<file path="src/rtl/grayscale_stream_ctrl.sv">
// grayscale_stream_ctrl
// Frame-level sequencer for the RGB565-to-grayscale converter. Accepts a
// ready/valid RGB565 stream, issues pixels to a fixed 1-cycle-latency
// converter, buffers results in a credit-protected FIFO and emits a tagged
// ready/valid 12-bit grayscale stream. One start runs one H_ACTIVE x V_ACTIVE frame.
//
// Ports:
//   clk, reset            clock; synchronous active-high reset
//   start                 begins one frame (honoured only in IDLE)
//   busy, done, overflow  status: RUN/DRAIN, end-of-frame pulse, sticky FIFO overrun
//   s_pixel/s_valid/s_ready           RGB565 input stream
//   conv_red/green/blue, conv_valid   converter inputs
//   conv_aresetn                      converter reset (active-low)
//   conv_gray, conv_valid_out         converter results
//   m_gray, m_sof/m_eol/m_eof, m_valid/m_ready   tagged grayscale output stream
module grayscale_stream_ctrl #(
  parameter int H_ACTIVE   = 320,
  parameter int V_ACTIVE   = 240,
  parameter int FIFO_DEPTH = 4
) (
  input  logic        clk,
  input  logic        reset,
  input  logic        start,
  output logic        busy,
  output logic        done,
  output logic        overflow,
  input  logic [15:0] s_pixel,
  input  logic        s_valid,
  output logic        s_ready,
  output logic [4:0]  conv_red,
  output logic [5:0]  conv_green,
  output logic [4:0]  conv_blue,
  output logic        conv_valid,
  output logic        conv_aresetn,
  input  logic [11:0] conv_gray,
  input  logic        conv_valid_out,
  output logic [11:0] m_gray,
  output logic        m_sof,
  output logic        m_eol,
  output logic        m_eof,
  output logic        m_valid,
  input  logic        m_ready
);

  localparam int XW = (H_ACTIVE > 1) ? $clog2(H_ACTIVE) : 1;
  localparam int YW = (V_ACTIVE > 1) ? $clog2(V_ACTIVE) : 1;
  localparam int PW = $clog2(FIFO_DEPTH);
  localparam int CW = PW + 1;
  localparam logic [XW-1:0] X_LAST  = XW'(H_ACTIVE - 1);
  localparam logic [YW-1:0] Y_LAST  = YW'(V_ACTIVE - 1);
  localparam logic [CW-1:0] DEPTH_C = CW'(FIFO_DEPTH);

  typedef enum logic [1:0] {IDLE, RUN, DRAIN, DONE} state_t;
  state_t state, state_next;

  logic [XW-1:0] x;
  logic [YW-1:0] y;
  logic          inflight;
  logic          tag_sof_d, tag_eol_d, tag_eof_d;
  logic          at_sof, at_eol, at_eof;
  logic          issue;

  logic [14:0]   mem [FIFO_DEPTH];
  logic [PW-1:0] wr_ptr, rd_ptr;
  logic [CW-1:0] count, count_next;
  logic          full, push, pop;
  logic [14:0]   head;

  assign conv_red     = s_pixel[15:11];
  assign conv_green   = s_pixel[10:5];
  assign conv_blue    = s_pixel[4:0];
  assign conv_aresetn = ~reset;

  assign at_sof = (x == '0) && (y == '0);
  assign at_eol = (x == X_LAST);
  assign at_eof = at_eol && (y == Y_LAST);

  // Credit covers both buffered entries and the one result that may still be
  // inside the converter. Gated by reset so no pixel is issued in the reset cycle.
  assign s_ready    = (state == RUN) && !reset && ((count + CW'(inflight)) < DEPTH_C);
  assign issue      = s_valid && s_ready;
  assign conv_valid = issue;

  assign m_valid = (count != '0);
  assign pop     = m_valid && m_ready;
  assign full    = (count == DEPTH_C);
  assign push    = conv_valid_out && (!full || pop);

  assign count_next = count + CW'(push) - CW'(pop);

  assign head   = mem[rd_ptr];
  assign m_gray = m_valid ? head[14:3] : '0;
  assign m_sof  = m_valid && head[2];
  assign m_eol  = m_valid && head[1];
  assign m_eof  = m_valid && head[0];

  always_ff @(posedge clk) begin
    if (reset) state <= IDLE;
    else       state <= state_next;
  end

  always_comb begin
    state_next = state;
    busy       = 1'b0;
    done       = 1'b0;
    unique case (state)
      IDLE:  if (start) state_next = RUN;
      RUN: begin
        busy = 1'b1;
        if (issue && at_eof) state_next = DRAIN;
      end
      DRAIN: begin
        busy = 1'b1;
        // Uses the post-pop count so done follows the last pop directly.
        if (!inflight && !conv_valid_out && (count_next == '0)) state_next = DONE;
      end
      DONE: begin
        done       = 1'b1;
        state_next = IDLE;
      end
      default: state_next = IDLE;
    endcase
  end

  // Pixel position and issue-time tags; tags are delayed one cycle so they
  // line up with the converter result they belong to.
  always_ff @(posedge clk) begin
    if (reset) begin
      x         <= '0;
      y         <= '0;
      inflight  <= 1'b0;
      tag_sof_d <= 1'b0;
      tag_eol_d <= 1'b0;
      tag_eof_d <= 1'b0;
    end else begin
      inflight  <= issue;
      tag_sof_d <= at_sof;
      tag_eol_d <= at_eol;
      tag_eof_d <= at_eof;
      if ((state == IDLE) && start) begin
        x <= '0;
        y <= '0;
      end else if (issue) begin
        if (x == X_LAST) begin
          x <= '0;
          if (y != Y_LAST) y <= y + 1'b1;
        end else begin
          x <= x + 1'b1;
        end
      end
    end
  end

  always_ff @(posedge clk) begin
    if (reset) begin
      wr_ptr   <= '0;
      rd_ptr   <= '0;
      count    <= '0;
      overflow <= 1'b0;
    end else begin
      if (push) wr_ptr <= wr_ptr + 1'b1;
      if (pop)  rd_ptr <= rd_ptr + 1'b1;
      count <= count_next;
      if (conv_valid_out && full && !pop) overflow <= 1'b1;
    end
  end

  always_ff @(posedge clk) begin
    if (push) mem[wr_ptr] <= {conv_gray, tag_sof_d, tag_eol_d, tag_eof_d};
  end

endmodule
</file>
<file path="config.mk">
export PLATFORM = asap7
export DESIGN_NAME = grayscale_stream_ctrl
export DESIGN_NICKNAME = d
export VERILOG_FILES = /design/src/rtl/grayscale_stream_ctrl.sv
export SDC_FILE = /design/constraint.sdc
export NUM_CORES = 1
export LEC_CHECK = 0
export BUFFER_PORTS_ARGS = -buffer_cell BUFx4_ASAP7_75t_R
export CORE_MARGIN = 1
export CORE_UTILIZATION = 50
export CORNER = BC
export CTS_CLUSTER_SIZE = 8
export DETAILED_ROUTE_END_ITERATION = 7
export PLACE_DENSITY = 0.85
export SETUP_SLACK_MARGIN = 2.0
export SYNTH_ARGS = -nofsm -noshare
export SYNTH_HDL_FRONTEND = slang
export SYNTH_SLANG_ARGS = --single-unit
</file>
<file path="constraint.sdc">
# times in ps, capacitances in fF
create_clock -name clk -period 218 [get_ports clk]
set_input_delay 10.9 -clock clk [delete_from_list [all_inputs] [get_ports clk]]
set_output_delay 10.9 -clock clk [all_outputs]
set_load 1 [all_outputs]
</file>
==> results of run 1 <==
worst max-delay path: cells and delay by family (launching register included):
family / cells / cell delay [ps]
buffers and inverters: 4 / 52
AND/OR/NAND/NOR: 2 / 42
flip-flops: 1 / 41
XOR/XNOR: 1 / 22
per-stage QoR:
| stage | power (mW) | setup TNS, ps | utilization | hold WS, ps |
|---|---|---|---|---|
| global placement | 2.18 | 0 | 0.558 | 21.8 |
| floorplan | 1.97 | -18.0 | - | 14.5 |
| global route | 2.79 | -30.2 | 0.609 | -0.246 |
| CTS | 2.63 | -27.0 | 0.593 | 1.47 |
| detailed placement | 2.20 | -1.36 | 0.558 | 21.8 |
| finish | 2.70 | -0.554 | 0.609 | 2.63 |
per-layer routing:
layer / up-vias / routed length, um
M6: 0 / 1
M7: - / 0
M5: 10 / 23
M4: 45 / 127
M3: 252 / 641
M2: 2484 / 440
M1: 1875 / -
cell type report:
cell class / count / area, um^2 / share of cell area
Tap cell: 84 / 2.45 / 0.0311
Inverter: 55 / 2.42 / 0.0307
Clock inverter: 4 / 0.335 / 0.00426
Multi-Input combinational cell: 326 / 32.7 / 0.415
Timing Repair Buffer: 117 / 12.2 / 0.155
Clock buffer: 12 / 1.55 / 0.0196
Sequential cell: 93 / 27.1 / 0.345
Yosys cell counts, types with 2 or more instances:
| cell | n |
|---|---|
| DFFHQNx1_ASAP7_75t_R | 93 |
| NOR2x1_ASAP7_75t_R | 62 |
| NAND2x1_ASAP7_75t_R | 56 |
| INVx1_ASAP7_75t_R | 55 |
| AO21x1_ASAP7_75t_R | 49 |
| BUFx2_ASAP7_75t_R | 43 |
| OA211x2_ASAP7_75t_R | 35 |
| OA21x2_ASAP7_75t_R | 32 |
| AND2x2_ASAP7_75t_R | 11 |
| AND3x1_ASAP7_75t_R | 10 |
| XOR2x2_ASAP7_75t_R | 9 |
| OR3x1_ASAP7_75t_R | 8 |
| OR4x1_ASAP7_75t_R | 8 |
| OR5x1_ASAP7_75t_R | 7 |
| OR2x2_ASAP7_75t_R | 6 |
| OAI21x1_ASAP7_75t_R | 5 |
| AND4x1_ASAP7_75t_R | 4 |
| AND5x1_ASAP7_75t_R | 4 |
| AO221x1_ASAP7_75t_R | 2 |
| BUFx3_ASAP7_75t_R | 2 |
| NOR3x1_ASAP7_75t_R | 2 |
| OR3x2_ASAP7_75t_R | 2 |
| OR4x2_ASAP7_75t_R | 2 |
| XNOR2x2_ASAP7_75t_R | 2 |
final timing paths:
path / startpoint / slack [ps] / endpoint / depth (start not counted)
worst max-delay path: count[1]$_SDFF_PP0_ / -0.6 / s_ready / 7
worst min-delay path: s_valid / 3 / inflight$_SDFF_PP0_ / 4
worst min register to register: mem[2][1]$_DFFE_PP_ / 46 / mem[2][1]$_DFFE_PP_ / 2
worst max register to register: count[0]$_SDFF_PP0_ / 2 / state[0]$_SDFFE_PP0P_ / 9
sequential cells by signal, indices dropped and copies added, names as in the netlist, named ones only:
signal     flops
tag_sof_d      1
tag_eol_d      1
inflight       1
rd_ptr         2
wr_ptr         2
overflow       1
mem           60
x              9
state          2
tag_eof_d      1
y              8
count          3
repair_timing:
action,CTS,global route
endpoints found under the setup margin,10,28
cloned,0,5
hold buffers,27,0
pin swaps,6,23
hold endpoints to repair,54,0
gates resized for setup,10,27
setup buffers,5,7
power by group through the flow:
stage	sequential, mW	combinational [mW]	clock, mW
floorplan	1.19	0.782	0
global placement	1.19	0.990	0
detailed placement	1.19	1.00	0
CTS	1.17	1.05	0.419
global route	1.18	1.17	0.436
finish	1.17	1.12	0.416
cell families after synthesis:
logic type | count (synthesis) | synth area share
AND/OR/NAND/NOR | 187 | 0.265
adder cells (fa/ha/maj) | 1 | 0.00312
XOR/XNOR | 12 | 0.0297
flip-flops | 93 | 0.415
buffers and inverters | 102 | 0.0914
AO/OA/AOI/OAI | 126 | 0.196
==> implementation parameters, run 1 <==
Parameter                              Value

Detailed routing
  Routed via count    4666
  Router iterations before antenna repair    4
  Per-cell routed wire length    1.79 um
  Iter 0 DRT Violations    115
  Vias per inst    6.75
  Detailed Route WL    1240 um
  Antenna-violating nets left    0
  Number of DRC violations after detailed routing    0

Global routing
  Global routing usage on M3    0.176
  Overall Global Routing Usage    0.0833
  Largest net degree at the start of global routing    61
  M4 capacity usage during global routing    0.0348
  Remaining global-route overflow    0
  Global-route wire length before repair    1950 um
  Vias in the first global route    4354
  M2 demand-to-capacity share in global routing    0.176
  Busiest grt layer    M2

Final layout
  Highest-count cells in the layout ignoring fill and taps    DFFHQNx1_ASAP7_75t_R (92), NOR2x1_ASAP7_75t_R (61), INVx1_ASAP7_75t_R (54), NAND2x1_ASAP7_75t_R (53), AO21x1_ASAP7_75t_R (49)
  Total inserted antenna cells    0
  Final instance area    78.7 um^2
  Fill count    599
  Final Instance Count excl. Fillers    691
  Most common cell after layout, fill and taps aside    DFFHQNx1_ASAP7_75t_R
  Share of post-route cells with drive strength above 1    0.402
  Layout Nets    637
  Synth-to-layout area growth    20.4%

STA
  Pins Over Slew Limit    0
  Worst setup slack after layout    -0.554 ps
  Post-layout minimum cycle time    219 ps
  Worst Clk Skew    4.00 ps
  Slew HR    0.782
  Final worst path period share    1.00
  Final Hold Viols    0
  F_max    4580 MHz
  Final number of setup-violating endpoints    1
  Setup repair after global routing missed its margin    true
  Transition time of the tightest slew-check pin    69.6 ps

Floorplanning
  Core area    129 um^2
  I/O pin total    72
  Full die area    181 um^2
  Starting Density    0.506
  Vertical extent of the die    13.4 um
  Chip width    13.4 um
  Core Rows    42

Placement
  Place WS    -1.36 ps
  Number of placed instances with taps included    633
  Placed Area    72.1 um^2
  GPL Wtd Cong    0.523
  Detailed-placement wirelength estimate    789 um
  Number of port buffers    39

Setup path
  Worst EP required    207 ps
  Cells traversed along the worst timing path    BUFx3, OR3x1, XOR2x2, BUFx3, OR4x1, INVx1, BUFx4f
  Slowest cell on the critical path    DFFHQNx1_ASAP7_75t_R
  Biggest cell delay along the critical path    41 ps
  Critical path arrival    208 ps
  Crit-path most repeated cell    BUFx3_ASAP7_75t_R
  CP startpoint kind    flip-flop
  Endpoint type of the worst setup path    output port
  Top fanout value on the critical path    3
  Category of the critical setup timing path    reg -> out

Power
  Fraction of power consumed by the clock network    0.154
  Fraction of power spent switching nets    0.305
  Power density over the cells    34300 mW/mm^2
  Peak supply drop    13.2 mV
  Proportion of power drawn by flip-flops and latches    0.432
  Power dissipated by switching net loads    0.823 mW
  Combinational group share of total power    0.414
  Static leakage    53.1 nW
  Internal portion of total power    1.88 mW

Synthesis
  Gate Count Post-Synth    521
  Post-synth ARST share    0
  Share of the yosys chip area belonging to registers    0.415
  Dominant register cell in the synthesized netlist    DFFHQNx1_ASAP7_75t_R
  Number of register bits inferred by synthesis    93
  Top cells by area in the synthesized netlist    DFFHQNx1_ASAP7_75t_R (41%), NOR2x1_ASAP7_75t_R (8.3%), NAND2x1_ASAP7_75t_R (7.5%), AO21x1_ASAP7_75t_R (6.6%), OA211x2_ASAP7_75t_R (6.2%)
  Area fraction of the dominant cell type after synthesis    0.415
  Average footprint of a synthesized cell    0.126 um^2
  Syn_nets    556
  Number of unique standard cell types used by synthesis    36
  Synth warn    1
  Cell taking the most area after synthesis    DFFHQNx1_ASAP7_75t_R
  Total standard cell area after synthesis    65.4 um^2

Clock network
  Clock insertion delay at the later pin of the skew report    50 ps
  Clock transition at the register clock pins on the worst setup and hold paths after CTS    22 ps
  Clock tree from TritonCTS    done
  Root Driver    BUFx4_ASAP7_75t_R
  Max Buffers Root-to-Sink    2
  Sink Count    93
  Count of H-tree levels built during CTS    3
  Number of buffers added by the clock tree synthesis step    9

Run status
  Outcome    finished, violations left
  Violations in the final reports    setup timing

Job
  Maximum Capacitance Violations    0

Worst hold path
  Hold WC Path Type    in -> reg
Power figures use the tool's default switching activity.
==> run 2, diff against run 1 <==
--- a/config.mk
+++ b/config.mk
@@ -6,12 +6,15 @@
 export NUM_CORES = 1
 export LEC_CHECK = 0
 export BUFFER_PORTS_ARGS = -buffer_cell BUFx4_ASAP7_75t_R
+export CELL_PAD_IN_SITES_DETAIL_PLACEMENT = 1
+export CELL_PAD_IN_SITES_GLOBAL_PLACEMENT = 1
+export CORE_ASPECT_RATIO = 0.8
 export CORE_MARGIN = 1
-export CORE_UTILIZATION = 50
+export CORE_UTILIZATION = 41
 export CORNER = BC
 export CTS_CLUSTER_SIZE = 8
 export DETAILED_ROUTE_END_ITERATION = 7
-export PLACE_DENSITY = 0.85
+export PLACE_DENSITY = 0.88
 export SETUP_SLACK_MARGIN = 2.0
 export SYNTH_ARGS = -nofsm -noshare
 export SYNTH_HDL_FRONTEND = slang
==> run 2 against run 1 <==
  * The run still ends with setup timing unresolved
  * Critical path depth unchanged
  * Count of clock-buffer cells in the layout decreased by 1
  * Fmax decreased by 1.2%
  * Register-to-register slack got worse by 4 ps
  * Sequential share of layout area decreased by 0.13 points
  * Total power increased by 1.1%
  * Highest routed layer is now M5
  * Setup slack got worse by 2.7 ps
  * First-iteration DRC count increased by 45%
  * Wire length increased by 20%
  * Critical path type unchanged
  * Combinational power about the same
  * Clock skew decreased by 0.95 ps
==> implementation parameters, run 2 (synthesis gave the netlist of run 1 again) <==
Parameter                              Value

Final layout
  Final Instance Count excl. Fillers    690
  Total inserted antenna cells    0
  Highest-count cells in the layout ignoring fill and taps    DFFHQNx1_ASAP7_75t_R (91), NOR2x1_ASAP7_75t_R (61), INVx1_ASAP7_75t_R (54), AO21x1_ASAP7_75t_R (49), NAND2x1_ASAP7_75t_R (47)
  Total area of sequential cells    27.1 um^2
  Final instance area    79.1 um^2
  Max reg flops    60
  Synth-to-layout area growth    20.9%
  Multi-input gate area    33.0 um^2
  Most common cell after layout, fill and taps aside    DFFHQNx1_ASAP7_75t_R
  Register bank with the most flops    mem
  Registers with the highest flip-flop counts    mem x60, x x9, y x8
  Fill count    1009
  Share of post-route cells with drive strength above 1    0.414
  Post-Route Utilization    0.509
  Layout Nets    638

STA
  Setup repair after global routing missed its margin    true
  F_max    4520 MHz
  Final worst hold slack    3.98 ps
  Final Hold Viols    0
  Slew HR    0.772
  Worst setup slack after layout    -3.30 ps
  Post-layout minimum cycle time    221 ps
  Transition time of the tightest slew-check pin    72.9 ps
  Worst Clk Skew    3.05 ps
  Final worst path period share    1.02
  Final number of setup-violating endpoints    3
  Pins Over Slew Limit    0

Setup path
  Top fanout value on the critical path    3
  Worst reg-to-reg setup slack    -2 ps
  Category of cells accounting for the largest share of critical-path delay    buffers and inverters
  Category of the critical setup timing path    reg -> out
  Cells traversed along the worst timing path    BUFx6f, OR3x1, XOR2x2, BUFx6f, OR4x1, INVx1, BUFx4f
  Worst path bufs/invs    4
  Worst EP required    207 ps
  Crit-path most repeated cell    BUFx6f_ASAP7_75t_R
  Biggest cell delay along the critical path    43 ps
  Slowest cell on the critical path    DFFHQNx1_ASAP7_75t_R
  CP startpoint kind    flip-flop
  Endpoint type of the worst setup path    output port
  Critical path arrival    210 ps

Placement
  Number of placed instances with taps included    632
  Number of port buffers    39
  GPL Wtd Cong    0.559
  Detailed-placement wirelength estimate    892 um
  Placed Area    71.9 um^2
  Place WS    -5.50 ps

Global routing
  Remaining global-route overflow    0
  Largest net degree at the start of global routing    29
  Overall Global Routing Usage    0.0754
  Global-route wire length before repair    2140 um
  Vias in the first global route    4615

Detailed routing
  Per-cell routed wire length    2.15 um
  M2 WL    554 um
  Number of DRC violations after detailed routing    0
  Routed via count    4798
  Detailed Route WL    1480 um
  Router iterations before antenna repair    4
  Iter 0 DRT Violations    167
  Antenna-violating nets left    0
  Routed length on M3    768 um
  Vias per inst    6.95
  WL M4    100 um

Floorplanning
  Vertical extent of the die    13.3 um
  Full die area    214 um^2
  Core area    155 um^2
  Starting Density    0.421
  I/O pin total    72
  Core Rows    41
  Chip width    16.1 um

Clock network
  Clock transition at the register clock pins on the worst setup and hold paths after CTS    24 ps
  Sink Count    93
  Clock tree from TritonCTS    done
  Number of buffers added by the clock tree synthesis step    9
  Count of H-tree levels built during CTS    3
  Clock insertion delay at the later pin of the skew report    49 ps
  Root Driver    BUFx4_ASAP7_75t_R
  Max Buffers Root-to-Sink    2

Power
  Peak supply drop    12.3 mV
  Static leakage    53.5 nW
  Power density over the cells    34500 mW/mm^2

Worst hold path
  Hold WC Path Type    in -> reg

Run status
  Violations in the final reports    setup timing
  Outcome    finished, violations left

Job
  Maximum Capacitance Violations    0
[run 2: cell count changes in the layout (fill, tap and decap cells not counted), sizes merged]
| cell | delta |
|---|---|
| CKINVDC | +1 |
[run 2: stage by stage]
stage               TNS, ps  power, mW
finish                -6.13       2.73
floorplan             -18.0       1.97
global placement          0       2.19
detailed placement    -7.98       2.22
CTS                   -5.43       2.63
global route          -71.4       2.82
[run 2: routing by layer]
metal,GRT usage,share of wire,vias up
M2,0.165,0.37,2618
M4,0.0165,0.067,81
M1,-,-,1876
M7,0,0,-
M5,0.0267,0.041,0
M6,0,0,0
M3,0.158,0.52,223
[run 2: final cells by class]
cell class	count	area share
Multi-Input combinational cell	326	0.417
Tap cell	82	0.0302
Timing Repair Buffer	118	0.154
Inverter	55	0.0306
Clock inverter	5	0.00922
Sequential cell	93	0.343
Clock buffer	11	0.0155
[run 2: worst paths after layout]
| path | from | endpoint | cells past startpoint |
|---|---|---|---|
| max | count[0]$_SDFF_PP0_ | s_ready | 7 |
| min | conv_gray[11] | mem[1][14]$_DFFE_PP_ | 4 |
| max reg2reg | count[1]$_SDFF_PP0_ | state[0]$_SDFFE_PP0P_ | 7 |
| min reg2reg | mem[3][2]$_DFFE_PP_ | mem[3][2]$_DFFE_PP_ | 2 |
[run 2: report_power, final]
group / switching, mW / leakage, nW / internal [mW]
clock network: 0.243 / 1.37 / 0.155
registers: 0.173 / 14.6 / 1.01
logic: 0.459 / 37.5 / 0.687
total: 0.874 / 53.5 / 1.86
[run 2: timing repair]
item	4_1_cts	5_1_grt
hold endpoints to repair	54	0
setup buffers	8	3
pin swaps	4	24
hold buffers	27	0
gates cloned	0	5
gates resized for setup	8	45
setup endpoints to repair	19	17
[run 2: worst register-to-register path, stage by stage, from the launching register on]
cell,delay [ps]
DFFHQNx2_ASAP7_75t_R,53
NAND3x2_ASAP7_75t_R,19
NAND2x1_ASAP7_75t_R,10
OR2x2_ASAP7_75t_R,20
FAx1_ASAP7_75t_R,39
AND5x1_ASAP7_75t_R,34
AO221x1_ASAP7_75t_R,19
OA211x2_ASAP7_75t_R,19
==> run 3, diff against run 2 <==
--- a/config.mk
+++ b/config.mk
@@ -8,13 +8,14 @@
 export BUFFER_PORTS_ARGS = -buffer_cell BUFx4_ASAP7_75t_R
 export CELL_PAD_IN_SITES_DETAIL_PLACEMENT = 1
 export CELL_PAD_IN_SITES_GLOBAL_PLACEMENT = 1
-export CORE_ASPECT_RATIO = 0.8
+export CORE_ASPECT_RATIO = 1.1
 export CORE_MARGIN = 1
 export CORE_UTILIZATION = 41
 export CORNER = BC
 export CTS_CLUSTER_SIZE = 8
 export DETAILED_ROUTE_END_ITERATION = 7
 export PLACE_DENSITY = 0.88
+export REMOVE_ABC_BUFFERS = 1
 export SETUP_SLACK_MARGIN = 2.0
 export SYNTH_ARGS = -nofsm -noshare
 export SYNTH_HDL_FRONTEND = slang
==> run 3 against run 2 <==
  * The flow still finishes with violations (setup timing)
  * Cell count up 1.4%
  * Critical endpoint is now y[1]$_SDFFE_PP0P_
  * Via count down 2.9%
  * Largest cell class unchanged
  * Sequential power about the same
  * Fmax down 1.1%
  * Clock skew up 0.50 ps
  * Final area about the same
==> implementation parameters, run 3 (synthesis gave the netlist of run 1 again) <==
Parameter                              Value

Placement
  Place WS    -1.26 ps
  Placed Area    71.5 um^2
  GPL Wtd Cong    0.513
  Number of port buffers    39
  Detailed-placement wirelength estimate    854 um

Power
  Fraction of power consumed by the clock network    0.163
  Proportion of power drawn by flip-flops and latches    0.426
  Fraction of power spent switching nets    0.303
  Combinational group share of total power    0.412
  Power dissipated by switching net loads    0.838 mW
  Peak supply drop    7.28 mV
  Power density over the cells    35000 mW/mm^2
  Internal portion of total power    1.93 mW
  Static leakage    52.8 nW

Clock network
  Max Buffers Root-to-Sink    2
  Count of H-tree levels built during CTS    3
  Number of buffers added by the clock tree synthesis step    9
  Clock tree from TritonCTS    done
  Sink Count    93
  Root Driver    BUFx4_ASAP7_75t_R
  Clock transition at the register clock pins on the worst setup and hold paths after CTS    20 ps
  Clock insertion delay at the later pin of the skew report    49 ps

Setup path
  Worst path bufs/invs    3
  Top fanout value on the critical path    5
  Slowest cell on the critical path    OR5x1_ASAP7_75t_R
  Cells traversed along the worst timing path    BUFx3, OR3x1, XOR2x2, BUFx3, BUFx6f, OR5x1, XOR2x2, AND2x4
  Reg2reg end    y[1]$_SDFFE_PP0P_
  CP startpoint kind    flip-flop
  Category of the critical setup timing path    reg -> reg
  Critical path arrival    265 ps
  Biggest cell delay along the critical path    42 ps
  Worst reg-to-reg setup slack    -6 ps
  Endpoint type of the worst setup path    flip-flop
  Worst EP required    259 ps
  Startpoint of the lowest-slack register-to-register path    count[0]$_SDFF_PP0_
  Worst r2r path cells    8
  Category of cells accounting for the largest share of critical-path delay    simple AND/OR/NAND/NOR gates

Floorplanning
  Core Rows    48
  Vertical extent of the die    15.2 um
  I/O pin total    72
  Full die area    214 um^2
  Core area    155 um^2
  Chip width    14.0 um
  Starting Density    0.421

Detailed routing
  Routed via count    4658
  Per-cell routed wire length    2.01 um
  Detailed Route WL    1410 um
  Iter 0 DRT Violations    105
  Number of DRC violations after detailed routing    0
  Antenna-violating nets left    0
  Vias per inst    6.65
  Router iterations before antenna repair    4

STA
  Transition time of the tightest slew-check pin    53.7 ps
  Accumulated negative setup slack    -14.4 ps
  F_max    4470 MHz
  Slew HR    0.832
  Worst setup slack after layout    -5.86 ps
  Post-layout minimum cycle time    224 ps
  Pins Over Slew Limit    0
  Final worst path period share    1.03
  Final number of setup-violating endpoints    3
  Worst Clk Skew    3.55 ps
  Final Hold Viols    0
  Setup repair after global routing missed its margin    true

Final layout
  Registers with the highest flip-flop counts    mem x60, x x9, y x8
  Final instance area    79.0 um^2
  Highest-count cells in the layout ignoring fill and taps    DFFHQNx1_ASAP7_75t_R (92), NOR2x1_ASAP7_75t_R (62), INVx1_ASAP7_75t_R (54), AO21x1_ASAP7_75t_R (49), NAND2x1_ASAP7_75t_R (48)
  Max reg flops    60
  Total inserted antenna cells    0
  Most common cell after layout, fill and taps aside    DFFHQNx1_ASAP7_75t_R
  Register bank with the most flops    mem
  Share of post-route cells with drive strength above 1    0.406
  Layout Nets    634
  Synth-to-layout area growth    20.8%

Global routing
  Vias in the first global route    4562
  Remaining global-route overflow    0
  Overall Global Routing Usage    0.0753
  Global-route wire length before repair    2100 um
  Largest net degree at the start of global routing    61

Worst hold path
  Endpoint with the worst hold slack    wr_ptr[0]$_SDFFE_PP0P_
  Worst hold start    conv_valid_out
  Cell depth of the worst hold path    4
  Hold WC Path Type    in -> reg

Job
  Maximum Capacitance Violations    0

Run status
  Violations in the final reports    setup timing
  Outcome    finished, violations left
run 3: cell types whose count changed in the layout (fill, tap and decap cells not counted), moves of 2 or more:
| cell | previous run | this run |
|---|---|---|
| BUFx6f_ASAP7_75t_R | 19 | 15 |
| INVx6_ASAP7_75t_R | 2 | 0 |
| BUFx4f_ASAP7_75t_R | 1 | 9 |
| BUFx3_ASAP7_75t_R | 39 | 33 |
run 3: worst max path at each step:
| stage | start | end | slack (ps) | depth (start not counted) |
|---|---|---|---|---|
| 3_5_place_dp | count[0]$_SDFF_PP0_ | state[0]$_SDFFE_PP0P_ | -1 | 8 |
| 3_3_place_gp | count[1]$_SDFF_PP0_ | y[1]$_SDFFE_PP0P_ | 4 | 6 |
| 2_1_floorplan | count[1]$_SDFF_PP0_ | state[0]$_SDFFE_PP0P_ | -55 | 8 |
| 5_1_grt | count[0]$_SDFF_PP0_ | s_ready | -14 | 7 |
| 4_1_cts | count[0]$_SDFF_PP0_ | s_ready | -2 | 7 |
| 6_report | count[0]$_SDFF_PP0_ | y[1]$_SDFFE_PP0P_ | -6 | 8 |
run 3: metrics by stage:
step / hold slack, ps / power (mW) / instances / util
2_1_floorplan: 5.63 / 1.93 / 474 / -
3_3_place_gp: 21.8 / 2.17 / 639 / 0.460
3_5_place_dp: 21.8 / 2.19 / 639 / 0.460
4_1_cts: 2.87 / 2.68 / 689 / 0.491
5_1_grt: 2.69 / 2.86 / 700 / 0.509
6_report: 4.95 / 2.77 / 700 / 0.509
run 3: tightest hold or removal path, stage by stage:
cell and delay [ps]:
BUFx4_ASAP7_75t_R 19, OA21x2_ASAP7_75t_R 14, NOR2x1_ASAP7_75t_R 5, OA21x2_ASAP7_75t_R 16
run 3: metal layers:
layer / vias up / global-route usage / routed length, um / share of wire
M7: - / 0 / 0 / 0
M6: 0 / 0.00271 / 3 / 0.0021
M5: 10 / 0.0222 / 32 / 0.023
M4: 50 / 0.0217 / 104 / 0.074
M3: 186 / 0.161 / 736 / 0.52
M2: 2543 / 0.158 / 530 / 0.38
M1: 1869 / - / - / -
run 3: cell type report:
class | instances | area, um^2
clock buffers | 15 | 2.01
multi-input cells | 326 | 32.9
fillers | 1018 | 76.3
repair buffers | 114 | 11.7
clock inverters | 1 | 0.0729
inverters | 55 | 2.42
flip-flops and latches | 93 | 27.1
well taps | 96 | 2.80
run 3: power groups by stage:
stage | clock network (mW) | logic (mW) | registers [mW]
detailed placement | 0 | 1.00 | 1.19
global route | 0.473 | 1.19 | 1.19
finish | 0.451 | 1.14 | 1.18
floorplan | 0 | 0.718 | 1.21
global placement | 0 | 0.982 | 1.19
CTS | 0.454 | 1.06 | 1.17
run 3: what timing repair did:
action,4_1_cts,5_1_grt
gates cloned,0,6
hold buffers,27,0
resized for setup,4,44
setup endpoints to repair,6,19
pin swaps,9,35
setup buffers,7,5
hold endpoints to repair,54,0
